===== src/rtl/kiv_init_if.sv =====
// kiv_init_if: start/stop control, key/IV fetch and seed/map-control bundle
// between the key/IV register stage, the init controller and the map cores.
interface kiv_init_if #(parameter int KEY_W = 147, parameter int IV_W = 32);
    logic             start;
    logic             stop;
    logic [KEY_W-1:0] key_i;
    logic [IV_W-1:0]  iv_i;
    logic             read0;
    logic [19:0]      ctrl_o;
    logic [31:0]      seed_a;
    logic [30:0]      seed_b;
    logic [31:0]      seed_c;
    logic [31:0]      seed_d;
    logic             map_load;
    logic             map_step;
    logic             ks_en;
    logic             busy;
    logic             key_err;
    modport master(output start, stop, key_i, iv_i,
                   input read0, ctrl_o, seed_a, seed_b, seed_c, seed_d, map_load, map_step, ks_en, busy, key_err);
    modport slave(input start, stop, key_i, iv_i,
                  output read0, ctrl_o, seed_a, seed_b, seed_c, seed_d, map_load, map_step, ks_en, busy, key_err);
endinterface


===== src/rtl/kiv_init_ctrl.sv =====
// kiv_init_ctrl: fetches key/IV, unpacks and IV-whitens the map seeds, loads the
// map cores, runs a fixed warm-up and then enables keystream output.
module kiv_init_ctrl #(parameter int WARMUP_CYCLES = 16) (
    input logic clk,
    input logic reset,
    kiv_init_if.slave bus
);
    typedef enum logic [2:0] {IDLE, REQ, CAPT, LOAD, WARM, RUN, ERR} state_t;
    state_t      state_q, state_d;
    logic [7:0]  cnt_q, cnt_d;
    logic [19:0] ctrl_q, ctrl_d;
    logic [31:0] seed_a_q, seed_a_d, seed_c_q, seed_c_d, seed_d_q, seed_d_d;
    logic [30:0] seed_b_q, seed_b_d;
    logic        key_err_q, key_err_d;
    logic [31:0] ka, kc, kd, iv;
    logic [30:0] kb;
    assign ka = bus.key_i[126:95];
    assign kb = bus.key_i[94:64];
    assign kc = bus.key_i[63:32];
    assign kd = bus.key_i[31:0];
    assign iv = bus.iv_i;
    always_comb begin
        state_d   = state_q;
        cnt_d     = cnt_q;
        ctrl_d    = ctrl_q;
        seed_a_d  = seed_a_q;
        seed_b_d  = seed_b_q;
        seed_c_d  = seed_c_q;
        seed_d_d  = seed_d_q;
        key_err_d = key_err_q;
        // stop overrides everything, including a simultaneous start
        if (bus.stop) state_d = IDLE;
        else begin
            case (state_q)
                IDLE: state_d = bus.start ? REQ : IDLE;
                REQ:  state_d = CAPT;
                CAPT: begin
                    if (~|{ka, kb, kc, kd}) begin
                        key_err_d = 1'b1;
                        state_d   = ERR;
                    end else begin
                        ctrl_d    = bus.key_i[146:127];
                        seed_a_d  = ka ^ iv;
                        seed_b_d  = kb ^ iv[30:0];
                        seed_c_d  = kc ^ {iv[15:0], iv[31:16]};
                        seed_d_d  = kd ^ ~iv;
                        key_err_d = 1'b0;
                        state_d   = LOAD;
                    end
                end
                LOAD: begin
                    cnt_d   = '0;
                    state_d = WARM;
                end
                WARM: begin
                    cnt_d   = cnt_q + 8'd1;
                    state_d = (cnt_q == 8'(WARMUP_CYCLES - 1)) ? RUN : WARM;
                end
                RUN:     state_d = bus.start ? REQ : RUN;
                ERR:     state_d = bus.start ? REQ : ERR;
                default: state_d = IDLE;
            endcase
        end
    end
    always_ff @(posedge clk or posedge reset) begin
        if (reset) begin
            state_q   <= IDLE;
            cnt_q     <= '0;
            ctrl_q    <= '0;
            seed_a_q  <= '0;
            seed_b_q  <= '0;
            seed_c_q  <= '0;
            seed_d_q  <= '0;
            key_err_q <= 1'b0;
        end else begin
            state_q   <= state_d;
            cnt_q     <= cnt_d;
            ctrl_q    <= ctrl_d;
            seed_a_q  <= seed_a_d;
            seed_b_q  <= seed_b_d;
            seed_c_q  <= seed_c_d;
            seed_d_q  <= seed_d_d;
            key_err_q <= key_err_d;
        end
    end
    assign bus.read0    = state_q == REQ;
    assign bus.map_load = state_q == LOAD;
    assign bus.map_step = state_q == WARM || state_q == RUN;
    assign bus.ks_en    = state_q == RUN;
    assign bus.busy     = state_q == REQ || state_q == CAPT || state_q == LOAD || state_q == WARM;
    assign bus.ctrl_o   = ctrl_q;
    assign bus.seed_a   = seed_a_q;
    assign bus.seed_b   = seed_b_q;
    assign bus.seed_c   = seed_c_q;
    assign bus.seed_d   = seed_d_q;
    assign bus.key_err  = key_err_q;
endmodule


===== src/flat_wrapper.sv =====
// flat-port wrapper written by rule: the top's interface ports become plain ports
module kiv_init_ctrl_flat 
#(parameter int WARMUP_CYCLES = 16)
  (clk, reset, bus_start, bus_stop, bus_key_i, bus_iv_i, bus_read0, bus_ctrl_o, bus_seed_a, bus_seed_b, bus_seed_c, bus_seed_d, bus_map_load, bus_map_step, bus_ks_en, bus_busy, bus_key_err);
  kiv_init_if bus_i ();
  input logic clk;
  input logic reset;
  input wire logic [$bits(bus_i.start)-1:0] bus_start;
  input wire logic [$bits(bus_i.stop)-1:0] bus_stop;
  input wire logic [$bits(bus_i.key_i)-1:0] bus_key_i;
  input wire logic [$bits(bus_i.iv_i)-1:0] bus_iv_i;
  output wire logic [$bits(bus_i.read0)-1:0] bus_read0;
  output wire logic [$bits(bus_i.ctrl_o)-1:0] bus_ctrl_o;
  output wire logic [$bits(bus_i.seed_a)-1:0] bus_seed_a;
  output wire logic [$bits(bus_i.seed_b)-1:0] bus_seed_b;
  output wire logic [$bits(bus_i.seed_c)-1:0] bus_seed_c;
  output wire logic [$bits(bus_i.seed_d)-1:0] bus_seed_d;
  output wire logic [$bits(bus_i.map_load)-1:0] bus_map_load;
  output wire logic [$bits(bus_i.map_step)-1:0] bus_map_step;
  output wire logic [$bits(bus_i.ks_en)-1:0] bus_ks_en;
  output wire logic [$bits(bus_i.busy)-1:0] bus_busy;
  output wire logic [$bits(bus_i.key_err)-1:0] bus_key_err;
  assign bus_i.start = bus_start;
  assign bus_i.stop = bus_stop;
  assign bus_i.key_i = bus_key_i;
  assign bus_i.iv_i = bus_iv_i;
  assign bus_read0 = bus_i.read0;
  assign bus_ctrl_o = bus_i.ctrl_o;
  assign bus_seed_a = bus_i.seed_a;
  assign bus_seed_b = bus_i.seed_b;
  assign bus_seed_c = bus_i.seed_c;
  assign bus_seed_d = bus_i.seed_d;
  assign bus_map_load = bus_i.map_load;
  assign bus_map_step = bus_i.map_step;
  assign bus_ks_en = bus_i.ks_en;
  assign bus_busy = bus_i.busy;
  assign bus_key_err = bus_i.key_err;
  kiv_init_ctrl #(.WARMUP_CYCLES(WARMUP_CYCLES)) u_core (.clk(clk), .reset(reset), .bus(bus_i));
endmodule

===== config.mk =====
export PLATFORM = ihp-sg13g2
export DESIGN_NAME = kiv_init_ctrl_flat
export DESIGN_NICKNAME = d
export VERILOG_FILES = /design/src/rtl/kiv_init_if.sv /design/src/rtl/kiv_init_ctrl.sv /design/src/flat_wrapper.sv
export SDC_FILE = /design/constraint.sdc
export NUM_CORES = 1
export LEC_CHECK = 0
export ABC_AREA = 1
export BUFFER_PORTS_ARGS = -buffer_cell sg13g2_buf_4
export CAP_MARGIN = 20
export CORE_ASPECT_RATIO = 0.5
export CORE_MARGIN = 20
export CORE_UTILIZATION = 53
export CTS_CLUSTER_SIZE = 8
export DETAILED_ROUTE_END_ITERATION = 10
export PLACE_DENSITY = 0.82
export SLEW_MARGIN = 20
export SYNTH_ARGS = -nofsm -noshare
export SYNTH_HDL_FRONTEND = slang
export SYNTH_SLANG_ARGS = --single-unit

===== constraint.sdc =====
create_clock -name clk -period 4.5 [get_ports clk]
set_input_delay 0.45 -clock clk [delete_from_list [all_inputs] [get_ports clk]]
set_output_delay 0.45 -clock clk [all_outputs]
set_load 0.01 [all_outputs]

==> results of run 1 <==
per-layer routing:
layer   vias up  wire length (µm)  GRT usage (%)
Metal5        -                48              0
Metal4        7              2510          0.674
Metal3      267             15700           14.8
Metal2     4189             28900           35.5
Metal1     4383                 -              -
power breakdown:
group	switching (µW)	internal, µW
Sequential	253	2790
Combinational	900	1280
Clock	488	1050
flip-flops by register name, summed over array words and instances, names as in the netlist:
register            cells
u_core.cnt_q            8
u_core.bus.key_err      1
u_core.state_q          3
u_core.bus.seed_d      32
u_core.bus.seed_b      31
u_core.bus.seed_c      32
u_core.bus.seed_a      32
u_core.bus.ctrl_o      20
metrics by stage:
stage,instances,hold WS (ns),power (µW),util [%]
after floorplan,1157,0.265,4070,-
after global placement,1505,0.278,5160,68.3
after detailed placement,1505,0.295,5230,68.3
after CTS,1555,0.197,6790,73.0
after global routing,1555,0.197,7040,73.0
final,1555,0.222,6770,73.0
worst reg2reg max path, stage delays in order, from the launching register on:
cell and delay [ns]:
dfrbpq_1 0.22, nor2b_2 0.15, nand3_1 0.13, buf_1 0.17, buf_1 0.18, buf_1 0.19, buf_1 0.16, buf_1 0.13
buf_1 0.16, buf_1 0.17, nor3_1 0.16, nor2_1 0.07
kinds of logic (layout without fill, tap and decap cells):
group	count (synthesis)	in the layout	synth area share [%]
buffers and inverters	249	647	12.3
flip-flops	159	159	44.0
XOR/XNOR	127	127	10.4
AND/OR/NAND/NOR	608	608	32.6
AO/OA/AOI/OAI	14	14	0.717
area by class of cell:
type,instances,area (µm²),share of cell area [%]
Sequential cell,159,7790,33.1
Inverter,167,922,3.92
Multi-Input combinational cell,749,7730,32.9
Clock buffer,49,1500,6.40
Clock inverter,1,5.44,0.0232
Timing Repair Buffer,430,5550,23.6
cells in the final DEF, fill, tap and decap left out:
cell,count
buf_4,335
nor2_1,172
inv_1,165
dfrbpq_1,159
nor3_1,150
nor2b_2,132
xor2_1,95
buf_1,95
nor2_2,69
nand2_1,43
buf_8,33
xnor2_1,32
nor2b_1,17
buf_16,16
nand2_2,13
a21oi_1,8
o21ai_1,6
nand3_1,3
nand4_1,3
inv_4,2
nand2b_1,2
inv_2,1
nor4_1,1
and2_1,1
or2_1,1
nand3b_1,1
how the worst max path moves through the flow:
stage | startpoint | end | slack, ns | depth (start not counted)
3_5_place_dp | bus_key_i[33] | u_core.bus.seed_b[6] | 2.20 | 15
4_1_cts | u_core.state_q[1] | u_core.bus.seed_d[16] | 2.49 | 11
5_1_grt | u_core.state_q[1] | u_core.bus.seed_d[16] | 2.32 | 11
2_1_floorplan | reset | u_core.bus.ctrl_o[0] | 1.14 | 1
6_report | u_core.state_q[1] | u_core.bus.seed_d[16] | 2.49 | 11
3_3_place_gp | bus_key_i[33] | u_core.bus.ctrl_o[9] | 2.26 | 15
==> run_results.csv, run 1 <==
group,metric,value,unit
sta,worst_pin_slew,0.277,ns
setup_path,rrSetupSlack,2.49,ns
run_status,violations,"fanout limit",
sta,finClkSkew,0.00410,ns
logic_synthesis,synth.top_cells.by_count,"172 x nor2_1, 164 x inv_1, 159 x dfrbpq_1",
setup_path,end_kind,"flop",
cts,clock_path_buffers,3,
place,dpl_worst_slack,2.20,ns
setup_path,cpMostUsedCell,"buf_1",
logic_synthesis,ys_types,27,
sta,drv_slew,0,
logic_synthesis,yosysWarnings,1,
sta,period_needed,2.01,ns
power_and_ir_drop,p_leak,0.749,µW
floorplanning,num_tap_cells,0,
sta,max_freq,498,MHz
drt,postRouteAntennaNets,0,
cts,clk_pin_slew_worst_paths,0.03,ns
setup_path,crit_buf_inv,7,
cts,clk_latency,0.37,ns
setup_path,r2r-end,"u_core.bus.seed_d[16]",
grt,gr-total-overflow,0,
setup_path,r2r_cells,11,
floorplanning,initial_core_util,55.0,%
min_path,hp-class,"input port to flop",
sta,drv_fanout,1,
min_path,hold_path_startpoint,"bus_stop",
cts,cts_buffers,49,
cts,cts-hold-fix-buffers,0,
cts,cts-htree-levels,5,
drt,dr_total_vias,8846,
floorplanning,die_area,50500,µm²
drt,drt_iter0_drc,506,
place,io_buffers,335,
grt,grt_max_degree,17,
sta,setup_viol,0,
drt,avgRoutedWirePerCell,30.3,µm
grt,grt_pass1_vias,8956,
logic_synthesis,synth_area,17700,µm²
final_layout,fillCellCount,1466,
final_layout,drive_above_1_share,38.6,%
drt,drc_errors,0,
min_path,hold_depth,2,
drt,viasPerCell,5.69,
sta,worst_slack,2.49,ns
logic_synthesis,synth_seq_cells,159,
logic_synthesis,synth_top_cell_area_share,44.0,%
grt,grtUsageTotal,12.1,%
sta,rsz0062_at_grt,"false",
floorplanning,fp.dieH,169,µm
power_and_ir_drop,cellPowerDensity,288,nW/µm²
logic_synthesis,syn-num-nets,1340,
run,max_cap_violations,0,
final_layout,fin_nets,1739,
sta,hold_violations,0,
logic_synthesis,synth_most_common_cell,"nor2_1",
cts,cts_tree,"built",
final_layout,num_antenna_cells,0,
logic_synthesis,synth_cells,1157,
grt,grt_first_pass_wirelength,69.6,mm
floorplanning,coreArea,32200,µm²
setup_path,cp_data_required_time,4.75,ns
logic_synthesis,avgSynthCellArea,15.3,µm²
place,placed_area,22000,µm²
logic_synthesis,synth_top_area_cell,"dfrbpq_1",
logic_synthesis,synth_flop_cell,"dfrbpq_1",
setup_path,cp_slowest_cell,"dfrbpq_1",
power_and_ir_drop,worst_ir_drop_vdd,0.00700,V
sta,fin_tns_setup,0,ns
setup_path,cpPeakStageDelay,0.22,ns
grt,antenna_found_initial,0,
setup_path,r2r-start,"u_core.state_q[1]",
floorplanning,rows,33,
min_path,min_to,"u_core.state_q[1]",
cts,clock_sinks,159,
run_status,status,"complete, but fails checks",
sta,post-route-period-util,44.7,%
final_layout,finalInstanceArea,23500,µm²
setup_path,worst_setup_path_start_kind,"flop",
setup_path,critPathTopFamily,"buffers and inverters",
cts,ctsResizeCount,0,
drt,drt-total-wl,47.1,mm
logic_synthesis,netlist_top_cells_area,"dfrbpq_1 44%, nor2b_2 9.5%, xor2_1 7.8%",
sta,slew_headroom,89.0,%
cts,cts_setup_buffers,0,
cts,cts_root_buf,"buf_8",
setup_path,critPathMaxFanout,8,
setup_path,cp_data_arrival_time,2.26,ns
floorplanning,fp.dieW,299,µm
place,dp_hpwl,39.2,mm
place,gp_congestion,0.521,
drt,drt-pass1-iter-count,7,
floorplanning,ios,336,
setup_path,path_cells,"nor2b_2, nand3_1, buf_1, buf_1, buf_1, buf_1, buf_1, buf_1, buf_1, nor3_1, nor2_1",
setup_path,critical_path_class,"flop to flop",
final_layout,areaGrowthSynthToFinish,32.7,%
logic_synthesis,ys_seq_area_share,44.0,%
No activity file was read; power rests on OpenSTA's default activity.
==> inputs of run 2 (changes only) <==
clock period = 2 ns   (was 4.5 ns; I/O delays follow)
==> run 2 against run 1 <==
The flow still finishes with violations (fanout limit). First-iteration DRC count grew 18%. Via count decreased by 0.35%. Cell area increased by 0.50%. Total power up 120%. Sequential power increased by 130%. Flip-flop and latch count unchanged. Wire length fell by 0.34%. Critical endpoint is now u_core.bus.seed_c[1]. Clock-buffer cell count stayed put. Sequential share of layout area decreased by 0.17 points. Largest power group unchanged. Clock power up 120%.
==> run_results.csv, run 2 (synthesis results as in run 1) <==
group,metric,value,unit
cts,ctsResizeCount,0,
sta,drv_slew,0,
sta,drv_fanout,1,
grt,gr-total-overflow,0,
drt,drt-pass1-iter-count,4,
drt,drt_iter0_drc,597,
grt,grtUsageTotal,12.1,%
drt,dr_total_vias,8815,
sta,worst_pin_slew,0.360,ns
cts,clk_latency,0.37,ns
floorplanning,fp.dieW,299,µm
sta,max_freq,553,MHz
power_and_ir_drop,worst_ir_drop_vdd,0.00857,V
run_status,violations,"fanout limit",
min_path,hp-class,"input port to flop",
drt,drc_errors,0,
cts,clock_sinks,159,
final_layout,final_util,73.3,%
sta,post-route-period-util,90.5,%
final_layout,final_cell_mix,"335 x buf_4, 172 x nor2_1, 164 x inv_1",
run,max_cap_violations,0,
place,gp_congestion,0.518,
cts,cts_buffers,49,
setup_path,critical_path_class,"input port to flop",
sta,worst_slack,0.191,ns
sta,slew_headroom,85.7,%
setup_path,cpMostUsedCell,"buf_1",
cts,clock_path_buffers,3,
final_layout,num_antenna_cells,0,
grt,grt_pass1_vias,8984,
setup_path,cp_data_required_time,2.24,ns
floorplanning,coreArea,32200,µm²
min_path,hold_path_startpoint,"bus_key_i[146]",
final_layout,areaGrowthSynthToFinish,33.4,%
setup_path,r2r-start,"u_core.state_q[1]",
place,dp_hpwl,39.4,mm
final_layout,fin_nets,1752,
floorplanning,rows,33,
drt,viasPerCell,5.62,
place,placed_area,22100,µm²
grt,grt_max_degree,17,
cts,cts-htree-levels,5,
drt,postRouteAntennaNets,0,
power_and_ir_drop,finalPower,15200,µW
sta,fin_tns_setup,0,ns
setup_path,rrSetupSlack,0.22,ns
sta,rsz0062_at_grt,"false",
sta,hold_violations,0,
drt,avgRoutedWirePerCell,29.9,µm
setup_path,cpPeakStageDelay,0.37,ns
cts,clk_pin_slew_worst_paths,0.03,ns
setup_path,r2r-end,"u_core.bus.seed_c[1]",
sta,period_needed,1.81,ns
drt,drt-total-wl,46.9,mm
sta,finClkSkew,0.00764,ns
setup_path,critPathTopFamily,"buffers and inverters",
setup_path,end_kind,"flop",
floorplanning,die_area,50500,µm²
floorplanning,initial_core_util,55.0,%
setup_path,critPathMaxFanout,8,
place,dpl_worst_slack,0.231,ns
final_layout,fillCellCount,1411,
cts,cts_setup_buffers,0,
run_status,status,"complete, but fails checks",
floorplanning,num_tap_cells,0,
floorplanning,fp.dieH,169,µm
floorplanning,ios,336,
setup_path,path_cells,"dlygate4sd3_1, buf_4, inv_1, nand3_1, buf_1, buf_1, buf_1, buf_1, nor3_1, nor2_1",
setup_path,crit_buf_inv,7,
power_and_ir_drop,cellPowerDensity,643,nW/µm²
setup_path,cp_data_arrival_time,2.05,ns
setup_path,cp_slowest_cell,"dlygate4sd3_1",
setup_path,r2r_cells,8,
grt,antenna_found_initial,0,
final_layout,finalInstanceArea,23600,µm²
min_path,hold_depth,3,
grt,grt_first_pass_wirelength,69.0,mm
cts,cts_root_buf,"buf_8",
sta,setup_viol,0,
cts,cts-hold-fix-buffers,1,
place,io_buffers,335,
final_layout,drive_above_1_share,38.8,%
power_and_ir_drop,p_leak,0.750,µW
min_path,min_to,"u_core.bus.ctrl_o[19]",
cts,cts_tree,"built",
final_layout,final_common_cell,"buf_4",
setup_path,worst_setup_path_start_kind,"input port",
==> run 2: worst max path at each step <==
stage,cells after the start,endpoint,startpoint
6_report,10,u_core.bus.seed_c[1],bus_stop
5_1_grt,8,u_core.bus.seed_c[1],u_core.state_q[1]
4_1_cts,10,u_core.bus.seed_c[1],bus_stop
3_5_place_dp,13,u_core.bus.ctrl_o[15],bus_key_i[55]
3_3_place_gp,13,u_core.bus.ctrl_o[17],bus_key_i[55]
2_1_floorplan,1,u_core.bus.ctrl_o[0],reset
==> run 2: layer usage <==
layer	GRT usage, %	routed length (µm)	up-vias
Metal1	-	-	4412
Metal2	35.3	28700	4108
Metal3	15.0	16000	293
Metal4	0.467	2220	2
Metal5	0	13	-
==> run 2: where the power goes <==
part / switching (µW) / internal, µW / total, µW
registers: 579 / 6290 / 6870
logic: 2000 / 2880 / 4880
clock network: 1070 / 2370 / 3440
==> run 2: metrics by stage <==
stage | hold slack, ns | std cells
after detailed placement | 0.294 | 1517
after floorplan | 0.253 | 1157
after global routing | 0.0142 | 1568
after global placement | 0.281 | 1517
after CTS | 0.0153 | 1568
final | 0.0427 | 1568
==> run 2: worst reg2reg max path: stages (launching register included) <==
cell and delay, ns:
dfrbpq_1 0.22, nor2b_2 0.15, nand3_1 0.31, buf_1 0.24, buf_1 0.17, buf_1 0.18, buf_1 0.16, nor3_1 0.15
nor2_1 0.07
==> run 2: area by class of cell <==
type | count | area (µm²) | area share, %
Timing Repair Buffer | 443 | 5670 | 24.0
Clock inverter | 1 | 5.44 | 0.0230
Multi-Input combinational cell | 749 | 7730 | 32.7
Clock buffer | 49 | 1500 | 6.37
Inverter | 167 | 924 | 3.91
Sequential cell | 159 | 7790 | 33.0
==> inputs of run 3 (changes only) <==
BUFFER_PORTS_ARGS = not set   (was -buffer_cell sg13g2_buf_4)
CORE_UTILIZATION = 64   (was 53)
DONT_BUFFER_PORTS = 1   (was not set)
PLACE_DENSITY = 0.83   (was 0.82)
==> run 3 against run 2 <==
The run still ends with fanout limit unresolved. Wire length decreased by 11%. Fmax increased by 19%. Cell area decreased by 19%. Clock skew about the same. Flip-flop and latch count unchanged. Sequential power increased by 8.7%. Core utilization decreased by 1.2 points. Hold slack got worse by 0.0066 ns.
==> run_results.csv, run 3 (synthesis results as in run 1) <==
group,metric,value,unit
power_and_ir_drop,finalPower,13300,µW
setup_path,critPathMaxFanout,8,
drt,viasPerCell,6.18,
final_layout,num_antenna_cells,0,
drt,postRouteAntennaNets,0,
grt,antenna_found_initial,0,
floorplanning,fp.dieW,275,µm
cts,cts-htree-levels,5,
cts,ctsResizeCount,0,
floorplanning,coreArea,26600,µm²
sta,post-route-period-util,75.9,%
drt,drt-total-wl,41.6,mm
grt,grt_max_degree,17,
drt,avgRoutedWirePerCell,33.1,µm
final_layout,multi_input_area,7730,µm²
setup_path,worst_setup_path_start_kind,"flop",
setup_path,setup.worst_path.start,"u_core.state_q[1]",
cts,clk_latency,0.37,ns
sta,fin_tns_setup,0,ns
cts,cts_root_buf,"buf_8",
min_path,hp-class,"input port to flop",
cts,clock_path_buffers,3,
final_layout,drive_above_1_share,22.8,%
cts,clock_sinks,159,
place,gp_congestion,0.588,
sta,slew_headroom,89.2,%
final_layout,final_cell_mix,"172 x nor2_1, 164 x inv_1, 159 x dfrbpq_1",
floorplanning,rows,30,
power_and_ir_drop,cellPowerDensity,692,nW/µm²
place,placed_area,17300,µm²
floorplanning,fp.dieH,158,µm
min_path,hold_path_startpoint,"bus_start",
sta,rsz0062_at_grt,"false",
drt,drc_errors,0,
sta,setup_viol,0,
final_layout,fillCellCount,1161,
grt,gr-total-overflow,0,
sta,period_needed,1.52,ns
final_layout,areaGrowthSynthToFinish,8.39,%
floorplanning,die_area,43400,µm²
run_status,violations,"fanout limit",
grt,grtUsageTotal,12.2,%
grt,grt_first_pass_wirelength,59.2,mm
place,dp_hpwl,34.3,mm
cts,cts_tree,"built",
floorplanning,initial_core_util,66.5,%
final_layout,fin_nets,1441,
grt,grt_pass1_vias,7524,
sta,worst_pin_slew,0.271,ns
run,max_cap_violations,0,
floorplanning,num_tap_cells,0,
run_status,status,"complete, but fails checks",
sta,max_freq,659,MHz
sta,finClkSkew,0.00811,ns
sta,hold_violations,0,
cts,clk_pin_slew_worst_paths,0.03,ns
drt,drt-pass1-iter-count,4,
cts,cts_buffers,49,
setup_path,r2r-start,"u_core.state_q[1]",
setup_path,end_kind,"flop",
setup_path,cp_data_arrival_time,1.76,ns
final_layout,seq_area,7790,µm²
final_layout,finalInstanceArea,19200,µm²
floorplanning,ios,336,
place,io_buffers,0,
sta,drv_slew,0,
power_and_ir_drop,p_leak,0.612,µW
drt,drt_iter0_drc,446,
setup_path,critical_path_class,"flop to flop",
drt,dr_total_vias,7762,
cts,cts_setup_buffers,0,
setup_path,cp_data_required_time,2.24,ns
power_and_ir_drop,worst_ir_drop_vdd,0.0175,V
sta,drv_fanout,1,
final_layout,final_common_cell,"nor2_1",
-- run 3: changes by cell type in the layout (fill, tap and decap cells not counted), sizes merged --
| cell | before | now |
|---|---|---|
| buf | 491 | 159 |
| dlygate4sd3 | 1 | 22 |
-- run 3: final cells by class --
cell class	instances	share of cell area, %
clock buffers	49	7.84
repair buffers	132	6.45
flip-flops and latches	159	40.6
inverters	167	4.81
clock inverters	1	0.0284
multi-input cells	749	40.3
-- run 3: worst max-delay path: stages, from the launching register on --
cell	delay, ns
dfrbpq_1	0.23
nor2b_2	0.16
nand3_1	0.14
buf_2	0.14
buf_1	0.15
buf_1	0.18
buf_1	0.17
nor3_1	0.16
nor2_1	0.07
-- run 3: path summary, 6_finish.rpt --
check / to / slack (ns) / cells past startpoint
worst max-delay path: u_core.bus.ctrl_o[18] / 0.48 / 8
worst min-delay path: u_core.state_q[2] / 0.04 / 3
worst max register to register: u_core.bus.ctrl_o[18] / 0.48 / 8
worst min register to register: u_core.cnt_q[7] / 0.30 / 2
max in group asynchronous: u_core.bus.ctrl_o[12] / 1.29 / 4
min in group asynchronous: u_core.bus.seed_d[12] / 0.21 / 2
-- run 3: through the flow --
stage	hold slack [ns]	utilization, %	setup slack [ns]	cells
after global routing	0.0171	72.1	0.346	1257
after CTS	0.00731	72.1	0.499	1257
after floorplan	0.253	-	0.213	1157
after detailed placement	0.257	65.1	0.320	1185
final	0.0361	72.1	0.482	1257
after global placement	0.264	65.1	0.380	1185
-- run 3: routing by layer --
| layer | GRT usage (%) | share of wire, % | vias up | routed length, µm |
|---|---|---|---|---|
| Metal5 | 0 | 0 | - | 0 |
| Metal1 | - | - | 3791 | - |
| Metal4 | 0.258 | 4.3 | 0 | 1800 |
| Metal3 | 16.7 | 38 | 290 | 16000 |
| Metal2 | 34.0 | 57 | 3681 | 23800 |
-- run 3: where the power goes --
group / internal [µW] / total [µW] / switching (µW)
sequential: 6300 / 7470 / 1170
clock: 2370 / 3450 / 1080
combinational: 1430 / 2370 / 941
total: 10100 / 13300 / 3190
-- run 3: timing repair --
item | in CTS | in global routing
hold buffers | 22 | 0
endpoints found under the setup margin | 0 | 0
endpoints found under the hold margin | 23 | 0
